## config.mk

```make
export PLATFORM = asap7
export DESIGN_NAME = bus_rr_scheduler
export DESIGN_NICKNAME = d
export VERILOG_FILES = /design/src/rtl/bus_sched_pkg.sv /design/src/rtl/rr_arbiter.sv /design/src/rtl/bus_rr_scheduler.sv
export SDC_FILE = /design/constraint.sdc
export NUM_CORES = 1
export LEC_CHECK = 0
export ABC_AREA = 0
export BUFFER_PORTS_ARGS = -buffer_cell BUFx2_ASAP7_75t_R
export CAP_MARGIN = 20
export CELL_PAD_IN_SITES_DETAIL_PLACEMENT = 1
export CELL_PAD_IN_SITES_GLOBAL_PLACEMENT = 1
export CORE_MARGIN = 1
export CORE_UTILIZATION = 41
export CORNER = TC
export CTS_CLUSTER_SIZE = 25
export DETAILED_ROUTE_END_ITERATION = 8
export HOLD_SLACK_MARGIN = 8.0
export PLACE_DENSITY = 0.92
export SETUP_SLACK_MARGIN = 20.0
export SYNTH_ARGS = -nofsm -noshare
export SYNTH_HDL_FRONTEND = slang
export SYNTH_HIERARCHICAL = 1
export SYNTH_MINIMUM_KEEP_SIZE = 0
export SYNTH_SLANG_ARGS = --single-unit
```

## constraint.sdc

```tcl
# times in ps, capacitances in fF
create_clock -name clk -period 680 [get_ports clk]
set_input_delay 68 -clock clk [delete_from_list [all_inputs] [get_ports clk]]
set_output_delay 68 -clock clk [all_outputs]
set_load 2 [all_outputs]
```

## src/rtl/bus_sched_pkg.sv

```systemverilog
// Shared types and helpers for the round-robin packet bus scheduler.
package bus_sched_pkg;

  typedef enum logic [1:0] {
    IDLE = 2'd0,
    POP  = 2'd1,
    PUSH = 2'd2
  } sched_state_t;

  localparam logic [7:0] BCAST_ID_DEF = 8'hFF;

  // Widest packet the header helper accepts; narrower packets are zero-extended.
  localparam int PKT_MAX_W = 256;

  // Destination ID lives in the top byte of the packet.
  function automatic logic [7:0] dest_of(input logic [PKT_MAX_W-1:0] pkt, input int sz);
    logic [PKT_MAX_W-1:0] sh;
    sh = pkt >> (sz - 8);
    return sh[7:0];
  endfunction

endpackage

```

## src/rtl/rr_arbiter.sv

```systemverilog
// Combinational round-robin arbiter: first request searching upward from last+1, wrapping.
module rr_arbiter #(
  parameter int drvrs = 4
) (
  input  logic [drvrs-1:0]         req,
  input  logic [$clog2(drvrs)-1:0] last,
  output logic [$clog2(drvrs)-1:0] gnt,
  output logic                     gnt_vld
);

  localparam int IDW = $clog2(drvrs);

  logic [IDW-1:0] idx;

  // Scan every device once, starting just after the previous winner.
  always_comb begin
    gnt     = '0;
    gnt_vld = 1'b0;
    idx     = '0;
    for (int i = 1; i <= drvrs; i++) begin
      idx = IDW'((int'(last) + i) % drvrs);
      if (!gnt_vld && req[idx]) begin
        gnt     = idx;
        gnt_vld = 1'b1;
      end
    end
  end

endmodule

```

## src/rtl/bus_rr_scheduler.sv

```systemverilog
// Round-robin bus scheduler: pops one packet from the granted device FIFO and
// pushes it to the destination FIFO named in its header.
// Optional feature macro: BUS_SCHED_BCAST_EN enables broadcast delivery of
// BCAST_ID packets; without it such packets are dropped and counted.
module bus_rr_scheduler
  import bus_sched_pkg::*;
#(
  parameter int         pckg_sz  = 16,
  parameter int         drvrs    = 4,
  parameter logic [7:0] BCAST_ID = BCAST_ID_DEF
) (
  input  logic                            clk,
  input  logic                            reset,
  input  logic [drvrs-1:0]                pndng,
  input  logic [drvrs-1:0][pckg_sz-1:0]   D_pop,
  output logic [drvrs-1:0]                pop,
  output logic [drvrs-1:0]                push,
  output logic [pckg_sz-1:0]              D_push,
  output logic                            busy,
  output logic [$clog2(drvrs)-1:0]        grant_id,
  output logic [15:0]                     drop_cnt
);

  localparam int IDW = $clog2(drvrs);

  sched_state_t       state, state_nxt;
  logic [drvrs-1:0]   pop_nxt, push_nxt;
  logic [pckg_sz-1:0] pkt_nxt;
  logic               busy_nxt;
  logic [IDW-1:0]     grant_nxt;
  logic [15:0]        drop_nxt;

  logic [IDW-1:0]     arb_gnt;
  logic               arb_vld;
  logic [pckg_sz-1:0] head;
  logic [7:0]         dest;
  logic               bcast_hit;
  logic               unicast_ok;

  function automatic logic [15:0] sat_inc(input logic [15:0] v);
    return (v == 16'hFFFF) ? v : v + 16'd1;
  endfunction

  rr_arbiter #(.drvrs(drvrs)) u_arb (
    .req     (pndng),
    .last    (grant_id),
    .gnt     (arb_gnt),
    .gnt_vld (arb_vld)
  );

  // Head word of the granted FIFO is stable while it is pending (show-ahead).
  assign head = D_pop[grant_id];
  assign dest = dest_of(PKT_MAX_W'(head), pckg_sz);

`ifdef BUS_SCHED_BCAST_EN
  assign bcast_hit = (dest == BCAST_ID);
`else
  assign bcast_hit = 1'b0;
`endif

  // BCAST_ID never addresses a single device; a packet to its own source is dropped.
  assign unicast_ok = (int'(dest) < drvrs) && (dest != 8'(grant_id)) && (dest != BCAST_ID);

  // Next-state and next-output decode; every output is registered below.
  always_comb begin
    state_nxt = state;
    pop_nxt   = '0;
    push_nxt  = '0;
    busy_nxt  = 1'b0;
    grant_nxt = grant_id;
    pkt_nxt   = D_push;
    drop_nxt  = drop_cnt;
    case (state)
      IDLE: begin
        if (arb_vld) begin
          grant_nxt        = arb_gnt;
          pop_nxt[arb_gnt] = 1'b1;
          busy_nxt         = 1'b1;
          state_nxt        = POP;
        end
      end
      POP: begin
        pkt_nxt   = head;
        busy_nxt  = 1'b1;
        state_nxt = PUSH;
        if (bcast_hit) begin
          push_nxt           = '1;
          push_nxt[grant_id] = 1'b0;
        end else if (unicast_ok) begin
          push_nxt[dest[IDW-1:0]] = 1'b1;
        end else begin
          drop_nxt = sat_inc(drop_cnt);
        end
      end
      PUSH: begin
        state_nxt = IDLE;
      end
      default: begin
        state_nxt = IDLE;
      end
    endcase
  end

  // State and output registers; reset wins over every transition.
  always_ff @(posedge clk) begin
    if (reset) begin
      state    <= IDLE;
      pop      <= '0;
      push     <= '0;
      D_push   <= '0;
      busy     <= 1'b0;
      grant_id <= IDW'(drvrs - 1);
      drop_cnt <= '0;
    end else begin
      state    <= state_nxt;
      pop      <= pop_nxt;
      push     <= push_nxt;
      D_push   <= pkt_nxt;
      busy     <= busy_nxt;
      grant_id <= grant_nxt;
      drop_cnt <= drop_nxt;
    end
  end

endmodule

```

==> run summary, run 1 <==
Outcome - finished, final reports clean
Ratio of final minimum period to clock period - 71.11%
Fraction of the mapped netlist area in adder cells - 0%
Power per standard cell area - 3938 nW/um^2
Startpoint Class - register
Final HPWL from detailed placement - 754.3 um
Final design utilization - 51.37%
Core Footprint - 95.00 um^2
Vias in the first global route - 3259
Average instance area after synthesis - 0.1116 um^2
Number of design rule violations left after detail routing - 0
Crit path cell chain - INVx1 > OA211x2 > AO21x1 > AND5x1 > AND2x2 > OR4x1 > AOI21x1
Share of post-route cells with drive strength above 1 - 42.73%
Post-Syn Area - 39.40 um^2
Via-to-Cell Ratio - 6.234
Combinational family with the most area after synthesis - compound AO/OA/AOI/OAI gates
Post-placement cell area - 48.17 um^2
Detailed Route Iter0 Violations - 87
Horiz. Die Dim - 11.80 um
GPL Wtd Cong - 0.5576
Remaining max-slew budget at the tightest pin - 50.06%
Top cell type's share of synthesized area - 33.31%
Overall track demand over capacity in global routing - 7.994%
Simple-gate share of the synthesized area - 25.43%
Number of filler cells placed in the layout - 746
Number of warnings printed during yosys synthesis - 33
Part of the Yosys area used for sequential elements - 33.31%
Crit path max fanout - 26
Aggregate routed wire length - 910 um
Number of port buffers - 112
Top cells by count, synth - INVx1 (81), OA211x2 (48), DFFHQNx1 (45)
Final worst slack - 196.4 ps
Final ANT Viol Nets - 0
Routed vias - 3279
Worst-Skew Late Latency - 55 ps
Setup Skew - 5.368 ps
Worst endpoint data arrival time - 524 ps
Clock tree sinks - 45
Delay of the slowest cell on the worst path - 112 ps
CTS Buffer Depth - 2
Share of the synthesized netlist area taken by xor and xnor gates - 0.4071%
Dominant register cell in the synthesized netlist - DFFHQNx1
Top-count cell post-synth - INVx1
H-tree depth reported by CTS - 2
Cts-stage hold buffer count - 0
Wire length of the first global-routing pass - 1.461 mm
Top achievable clock speed - 2068 MHz
Largest area contributor in the netlist - DFFHQNx1
Max-slew violations - 0
Hold Slack - 41.61 ps
Cell chosen for the clock root - BUFx2
Kind of end point of the critical path - register
TritonCTS clock tree - built
Number of setup violations in the final report - 0
Number of clock buffers inserted by TritonCTS - 5
Clock transition at path regs - 40 ps
Sum of negative setup slack - 0 ps
Detailed Routing Iterations Pass 1 - 3
Core Rows - 36
Final routed wire length divided by cell count - 1.730 um
Fin area - 48.80 um^2
Post-layout minimum cycle time - 483.6 ps
Post-CTS setup buffers - 0
Synthesis-to-layout area growth - 23.87%
Number of nets in the final layout - 523
Die Outline Area - 139.3 um^2
Biggest area contributors in the synthesized netlist - DFFHQNx1 (33%), OA211x2 (14%), INVx1 (9.0%), NAND2x1 (8.7%), OAI21x1 (7.7%)
Hold violation total from the final report - 0
Post-cts resize count - 0
Global-route congestion overflow total - 0
Async SR Flop Fraction - 0%
Area fraction in compound gates after synthesis - 27.83%
Class of the most critical hold timing path - input pin to register
Net count after synthesis - 423
Cell leakage power - 0.04209 uW
Antenna diode instance count - 0
Effective utilization at floorplan - 41.47%
Mapped Cells - 353
Unrepaired setup endpoints after global routing - no
Ports placed on the boundary - 113
Peak ir drop on the vdd network - 0.001189 V
Pin count of the biggest net entering global routing - 52
Number of maximum-capacitance violations - 0
Post-Place Worst Slack - 207.1 ps
Number of different library cells in the post-synthesis netlist - 25
Cell with the largest stage delay on the worst path - DFFHQNx1
Endpoint required time on the critical path - 720 ps
Register bit total from synthesis - 45
Worst slew pin tran - 159.8 ps
Worst setup path category - register to register
Vert. Die Dim - 11.80 um
## state kept, by name, summed over array words and instances (netlist names)
register / count
busy: 1
drop_cnt: 16
push: 4
state: 2
pop: 4
grant_id: 2
D_push: 16
## worst max-delay path: cells and delay by family, from the launching register on
kind	cells	cell delay [ps]
and+or+nand+nor	3	141
AOI/OAI and AO/OA	3	114
DFF	1	112
buffers and inverters	1	91
## placed cells by master, fill, tap and decap left out, types with 2 or more instances in the layout
cell type / n
AND3x1: 6
AND2x2: 6
OAI21x1: 26
BUFx2: 119
AND4x1: 2
DFFHQNx1: 44
AOI21x1: 3
OA21x2: 2
NAND3x1: 2
OR4x1: 17
NOR2x1: 9
OA211x2: 48
OR3x1: 7
OR5x1: 4
INVx1: 81
AO21x1: 17
OR2x2: 15
NAND2x1: 39
## metrics by stage
step,std cells,total power (uW)
final,526,192.2
after global routing,526,198.6
after CTS,526,193.0
after detailed placement,518,159.4
after global placement,518,158.3
after floorplan,353,143.8
## logic make-up (layout without fill, tap and decap cells)
group                     count (synthesis)  after routing
AOI/OAI and AO/OA                        98             98
xor gates and xnor gates                  1              1
buffers and inverters                   101            202
DFF                                      45             45
and+or+nand+nor                         108            108
## final cells by class
type                       instances  area [um^2]  share of cell area [%]
clock buffer                       8       0.6269                   1.285
inverter                          81        3.543                   7.260
multi-input combinational        207        21.14                   43.32
sequential                        45        13.14                   26.92
tap                               72        2.100                   4.302
timing repair buffer             113        8.252                   16.91
## final timing paths
kind	startpoint	end	slack (ps)	cells after the start
max	grant_id[1]	drop_cnt[15]	196	7
min	reset	drop_cnt[15]	42	2
max reg2reg	grant_id[1]	drop_cnt[15]	196	7
min reg2reg	drop_cnt[15]	drop_cnt[15]	57	1
## routing by layer
| layer | vias up | track usage [%] | routed length, um |
|---|---|---|---|
| M1 | 1374 | - | - |
| M2 | 1671 | 17.52 | 360 |
| M3 | 179 | 15.07 | 400 |
| M4 | 55 | 3.577 | 98 |
| M5 | 0 | 3.163 | 50 |
| M6 | 0 | 0 | 0 |
| M7 | - | 0 | 0 |
## power breakdown
part           switching, uW  internal (uW)
Clock                   23.5           13.0
Combinational           34.3           31.8
Sequential              4.04           85.5
No activity file was read; power rests on OpenSTA's default activity.
==> run 2, diff against run 1 <==
--- a/config.mk
+++ b/config.mk
@@ -11,12 +11,12 @@
 export CELL_PAD_IN_SITES_DETAIL_PLACEMENT = 1
 export CELL_PAD_IN_SITES_GLOBAL_PLACEMENT = 1
 export CORE_MARGIN = 1
-export CORE_UTILIZATION = 41
+export CORE_UTILIZATION = 38
 export CORNER = TC
 export CTS_CLUSTER_SIZE = 25
 export DETAILED_ROUTE_END_ITERATION = 8
 export HOLD_SLACK_MARGIN = 8.0
-export PLACE_DENSITY = 0.92
+export PLACE_DENSITY = 0.87
 export SETUP_SLACK_MARGIN = 20.0
 export SYNTH_ARGS = -nofsm -noshare
 export SYNTH_HDL_FRONTEND = slang
==> constraint.sdc (replaced) <==
# times in ps, capacitances in fF
create_clock -name clk -period 470 [get_ports clk]
set_input_delay 47 -clock clk [delete_from_list [all_inputs] [get_ports clk]]
set_output_delay 47 -clock clk [all_outputs]
set_load 2 [all_outputs]
==> run 2 against run 1 <==
  * Register-to-register slack got worse by 130 ps
  * Highest routed layer unchanged
  * Clock power rose to 2.5 times the previous value
  * Global-route usage fell by 0.45 points
  * Hold slack got worse by 21 ps
  * Total power grew 66%
==> run summary, run 2 (synthesis results as in run 1) <==
Outcome - finished, final reports clean
Effective utilization at floorplan - 38.84% (-2.6 points)
Worst setup path category - register to register
Number of port buffers - 112 (unchanged)
Delay of the slowest cell on the worst path - 80 ps (-32 ps)
Routed vias - 3265 (-0.43%)
Detailed Routing Iterations Pass 1 - 2 (-1)
Vert. Die Dim - 12.18 um (+3.2%)
Vias in the first global route - 3378 (+3.7%)
H-tree depth reported by CTS - 2 (unchanged)
Final routed wire length divided by cell count - 1.721 um (-0.51%)
Unrepaired setup endpoints after global routing - no
Clock transition at path regs - 44 ps (+4 ps)
Antenna diode instance count - 0 (unchanged)
Share of post-route cells with drive strength above 1 - 43.11% (+0.38 points)
Final ANT Viol Nets - 0 (unchanged)
Crit path cell chain - OR5x1 > OR4x1 > OR4x1 > NAND2x1 > AOI21x1 > XNOR2x2 > AND2x2
Overall track demand over capacity in global routing - 7.547% (-0.45 points)
Crit path max fanout - 14 (-46%)
Final Non-Filler Cells - 531 (+0.95%)
Wire length of the first global-routing pass - 1.491 mm (+2.1%)
Multi-input gate area - 21.14 um^2 (unchanged)
Most common cell after layout, fill and taps aside - BUFx2
Fin area - 49.81 um^2 (+2.1%)
Die Outline Area - 148.4 um^2 (+6.5%)
Setup Skew - 6.884 ps (+1.516 ps)
Worst-Skew Late Latency - 58 ps (+3 ps)
Ratio of final minimum period to clock period - 85.06% (+14 points)
Class of the most critical hold timing path - input pin to register
Cell chosen for the clock root - BUFx2
Worst endpoint data arrival time - 444 ps (-80 ps)
Top Family by Delay on Critical Path - simple AND/OR/NAND/NOR gates
Via-to-Cell Ratio - 6.149 (-1.4%)
Synthesis-to-layout area growth - 26.43%
Endpoint required time on the critical path - 514 ps (-206 ps)
Power per standard cell area - 6399 nW/um^2 (+62%)
CTS Buffer Depth - 2 (unchanged)
Post-CTS setup buffers - 0 (unchanged)
TritonCTS clock tree - built
Clock tree sinks - 45 (unchanged)
Biggest registers after layout - D_push (16), drop_cnt (16)
Number of filler cells placed in the layout - 777 (+4.2%)
Cell with the largest stage delay on the worst path - DFFHQNx1
Post-layout minimum cycle time - 399.8 ps (-83.79 ps)
Cell leakage power - 0.04371 uW (+3.9%)
Pin count of the biggest net entering global routing - 33 (-37%)
Core Rows - 37 (+2.8%)
Detailed Route Iter0 Violations - 64 (-26%)
Final HPWL from detailed placement - 749.2 um (-0.68%)
Remaining max-slew budget at the tightest pin - 50.79% (+0.73 points)
Horiz. Die Dim - 12.18 um (+3.2%)
Max-slew violations - 0 (unchanged)
Number of setup violations in the final report - 0 (unchanged)
CP bufs+invs - 0 (-1)
Core Footprint - 101.4 um^2 (+6.8%)
Post-placement cell area - 48.49 um^2 (+0.67%)
Top achievable clock speed - 2501 MHz (+21%)
Placed Cells - 523 (+0.97%)
Most repeated library cell on the critical path - OR4x1
Number of design rule violations left after detail routing - 0 (unchanged)
Peak ir drop on the vdd network - 0.001965 V (+65%)
Global-route congestion overflow total - 0 (unchanged)
Leading cell types in the layout, fill and taps excluded - BUFx2 (118), INVx1 (81), OA211x2 (48)
Ports placed on the boundary - 113 (unchanged)
Number of clock buffers inserted by TritonCTS - 5 (unchanged)
Worst slew pin tran - 157.5 ps (-2.325 ps)
Kind of end point of the critical path - register
Post-cts resize count - 0 (unchanged)
Cts-stage hold buffer count - 0 (unchanged)
Sum of negative setup slack - 0 ps (unchanged)
Number of nets in the final layout - 526 (+0.57%)
GPL Wtd Cong - 0.5346 (-4.1%)
FF+latch area - 13.14 um^2 (unchanged)
Number of maximum-capacitance violations - 0 (unchanged)
Hold violation total from the final report - 0 (unchanged)
Aggregate routed wire length - 914 um (+0.44%)
Final design utilization - 49.11% (-2.3 points)
Startpoint Class - register
-- run 2: cell type report --
type | instances | share of cell area [%]
multi-input combinational | 207 | 42.45
sequential | 45 | 26.38
inverter | 81 | 7.114
clock buffer | 8 | 2.635
timing repair buffer | 116 | 17.10
tap | 74 | 4.333
-- run 2: stage by stage --
| stage | setup slack (ps) | hold WS (ps) | power [uW] |
|---|---|---|---|
| 6_report | 70.22 | 20.47 | 318.7 |
| 5_1_grt | 56.94 | 17.99 | 329.3 |
| 4_1_cts | 72.69 | 18.56 | 320.7 |
| 3_5_place_dp | 78.52 | 59.55 | 231.9 |
| 3_3_place_gp | 81.29 | 57.93 | 230.7 |
| 2_1_floorplan | 116.4 | 52.22 | 208.1 |
-- run 2: power by group --
group	total, uW	internal (uW)	leakage (uW)	switching [uW]
clock	92.8	54.9	0.00184	37.9
sequential	127	124	0.0101	3.70
combinational	98.6	46.7	0.0318	51.9
total	319	225	0.0437	93.5
-- run 2: worst paths after layout --
kind,to,cells after the start,slack (ps),startpoint
setup / recovery,drop_cnt[0],7,70,drop_cnt[1]
hold / removal,drop_cnt[15],2,20,reset
setup reg to reg,drop_cnt[0],7,70,drop_cnt[1]
hold reg to reg,drop_cnt[15],1,60,drop_cnt[15]
-- run 2: routing by layer --
layer,track usage (%),vias up,wire [um]
M7,0,-,0
M6,0,0,0
M5,3.400,0,54
M4,3.796,55,105
M3,13.69,183,391
M2,16.41,1647,362
M1,-,1380,-
==> run 3, diff against run 2 <==
--- a/config.mk
+++ b/config.mk
@@ -13,6 +13,7 @@
 export CORE_MARGIN = 1
 export CORE_UTILIZATION = 38
 export CORNER = TC
+export CTS_BUF_LIST = BUFx4_ASAP7_75t_R BUFx8_ASAP7_75t_R
 export CTS_CLUSTER_SIZE = 25
 export DETAILED_ROUTE_END_ITERATION = 8
 export HOLD_SLACK_MARGIN = 8.0
==> run 3 against run 2 <==
  * Critical path depth up 1
  * Final cell count unchanged
  * Critical path type unchanged
  * Fmax up 1.5%
  * Sequential share of layout area up 0.28 points
==> run summary, run 3 (synthesis results as in run 1) <==
Outcome - finished, final reports clean
Cell leakage power - 0.04279 uW (-2.1%)
Worst-Skew Late Latency - 58 ps (about the same)
Overall track demand over capacity in global routing - 7.552% (about the same)
Final ANT Viol Nets - 0 (unchanged)
Final routed wire length divided by cell count - 1.718 um (-0.22%)
Power per standard cell area - 5874 nW/um^2 (-8.2%)
Effective utilization at floorplan - 38.84% (unchanged)
Post-CTS setup buffers - 0 (unchanged)
Top achievable clock speed - 2540 MHz (+1.5%)
Sequential fraction of design power - 44.1% (+4.2 points)
Number of design rule violations left after detail routing - 0 (unchanged)
H-tree depth reported by CTS - 2 (unchanged)
Synthesis-to-layout area growth - 25.09%
PnR Total Power - 289.5 uW (-9.2%)
Leading cell types in the layout, fill and taps excluded - BUFx2 (112), INVx1 (81), OA211x2 (48)
Class of the most critical hold timing path - input pin to register
Switching share of power - 32.35% (+3.0 points)
Global-route congestion overflow total - 0 (unchanged)
Number of setup violations in the final report - 0 (unchanged)
Combinational cell fraction of total power - 34.1% (+3.2 points)
Number of maximum-capacitance violations - 0 (unchanged)
WL M2 - 362 um (unchanged)
Clock tree sinks - 45 (unchanged)
Post-cts resize count - 0 (unchanged)
Number of clock buffers inserted by TritonCTS - 5 (unchanged)
WL M4 - 107 um (+1.9%)
Routed vias - 3276 (+0.34%)
Startpoint Class - register
Core Rows - 37 (unchanged)
Routed wire length on M3 - 387 um (-1.0%)
Share of post-route cells with drive strength above 1 - 43.11% (unchanged)
CTS Buffer Depth - 2 (unchanged)
Horiz. Die Dim - 12.18 um (unchanged)
Most common cell after layout, fill and taps aside - BUFx2
Core Footprint - 101.4 um^2 (unchanged)
Worst setup path category - register to register
Remaining max-slew budget at the tightest pin - 50.94% (+0.15 points)
FF+latch area - 13.14 um^2 (unchanged)
Cts-stage hold buffer count - 0 (unchanged)
Via-to-Cell Ratio - 6.169 (+0.34%)
GPL Wtd Cong - 0.5346 (unchanged)
Detailed Routing Iterations Pass 1 - 2 (unchanged)
Internal - 195.8 uW (-13%)
Antenna diode instance count - 0 (unchanged)
Clock transition at path regs - 27 ps (-17 ps)
Crit path max fanout - 27 (+13)
Ports placed on the boundary - 113 (unchanged)
Detailed Route Iter0 Violations - 80 (+25%)
Post-layout minimum cycle time - 393.8 ps (-6.013 ps)
Endpoint required time on the critical path - 514 ps (about the same)
Unrepaired setup endpoints after global routing - no
Number of nets in the final layout - 526 (unchanged)
Wire length of the first global-routing pass - 1.488 mm (-0.20%)
Die Outline Area - 148.4 um^2 (unchanged)
Final HPWL from detailed placement - 749.2 um (unchanged)
Sum of negative setup slack - 0 ps (unchanged)
Multi-input gate area - 21.14 um^2 (unchanged)
Setup Skew - 3.699 ps (-3.186 ps)
P_sw - 93.65 uW (+0.18%)
TritonCTS clock tree - built
Max-slew violations - 0 (unchanged)
Kind of end point of the critical path - register
Peak ir drop on the vdd network - 0.002041 V (+3.8%)
Number of filler cells placed in the layout - 774 (-0.39%)
Hold Slack - 24.79 ps (+4.316 ps)
Vert. Die Dim - 12.18 um (unchanged)
Pin count of the biggest net entering global routing - 33 (unchanged)
Worst endpoint data arrival time - 438 ps (-6 ps)
Clock network fraction of total power - 21.8% (-7.3 points)
Worst slew pin tran - 157.0 ps (-0.4780 ps)
Vias in the first global route - 3361 (-0.50%)
Aggregate routed wire length - 912 um (-0.22%)
Number of port buffers - 112 (unchanged)
Biggest registers after layout - D_push (16), drop_cnt (16)
Ratio of final minimum period to clock period - 83.78% (-1.3 points)
Hold violation total from the final report - 0 (unchanged)
Cell chosen for the clock root - BUFx4
==> run 3: final timing paths <==
path,start,to,slack (ps),cells after the start
setup / recovery,grant_id[0],drop_cnt[12],76,8
hold / removal,reset,drop_cnt[15],25,2
setup reg to reg,grant_id[0],drop_cnt[12],76,8
hold reg to reg,drop_cnt[15],drop_cnt[15],60,1
==> run 3: metrics by stage <==
stage	cells	worst slack, ps	util (%)	instance area (um^2)
global placement	523	81.29	47.81	48.49
CTS	531	78.03	48.59	49.28
global route	531	63.05	48.59	49.28
floorplan	353	116.4	-	39.40
detailed placement	523	78.52	47.81	48.49
finish	531	76.24	48.59	49.28
==> run 3: routing by layer <==
metal	global-route usage, %	vias to the layer above	part of all wire [%]
M1	-	1380	-
M2	16.39	1662	40
M3	13.61	180	42
M4	3.956	54	12
M5	3.400	0	6.0
M6	0	0	0
M7	0	-	0
==> run 3: layout make-up <==
type                       count  share of cell area, %
clock inverter                 2                 0.3550
clock buffer                   6                  1.243
inverter                      81                  7.189
multi-input combinational    207                  42.90
tap                           74                  4.379
sequential                    45                  26.66
timing repair buffer         116                  17.28
==> run 3: power groups by stage <==
stage / Sequential, uW / Combinational [uW] / Clock, uW
after floorplan: 132 / 76.0 / 0
after global placement: 132 / 98.2 / 0
after detailed placement: 133 / 99.3 / 0
after CTS: 128 / 99.6 / 64.4
after global routing: 128 / 104 / 67.6
final: 128 / 98.6 / 63.2
==> run 3: worst max-delay path, stage by stage (launching register included) <==
cell and delay, ps:
DFFHQNx2 74, BUFx3 45, NAND2x1 23, OA211x2 29
AO21x1 21, AND5x1 49, AND2x2 68, NOR2x1 39
AOI211x1 21
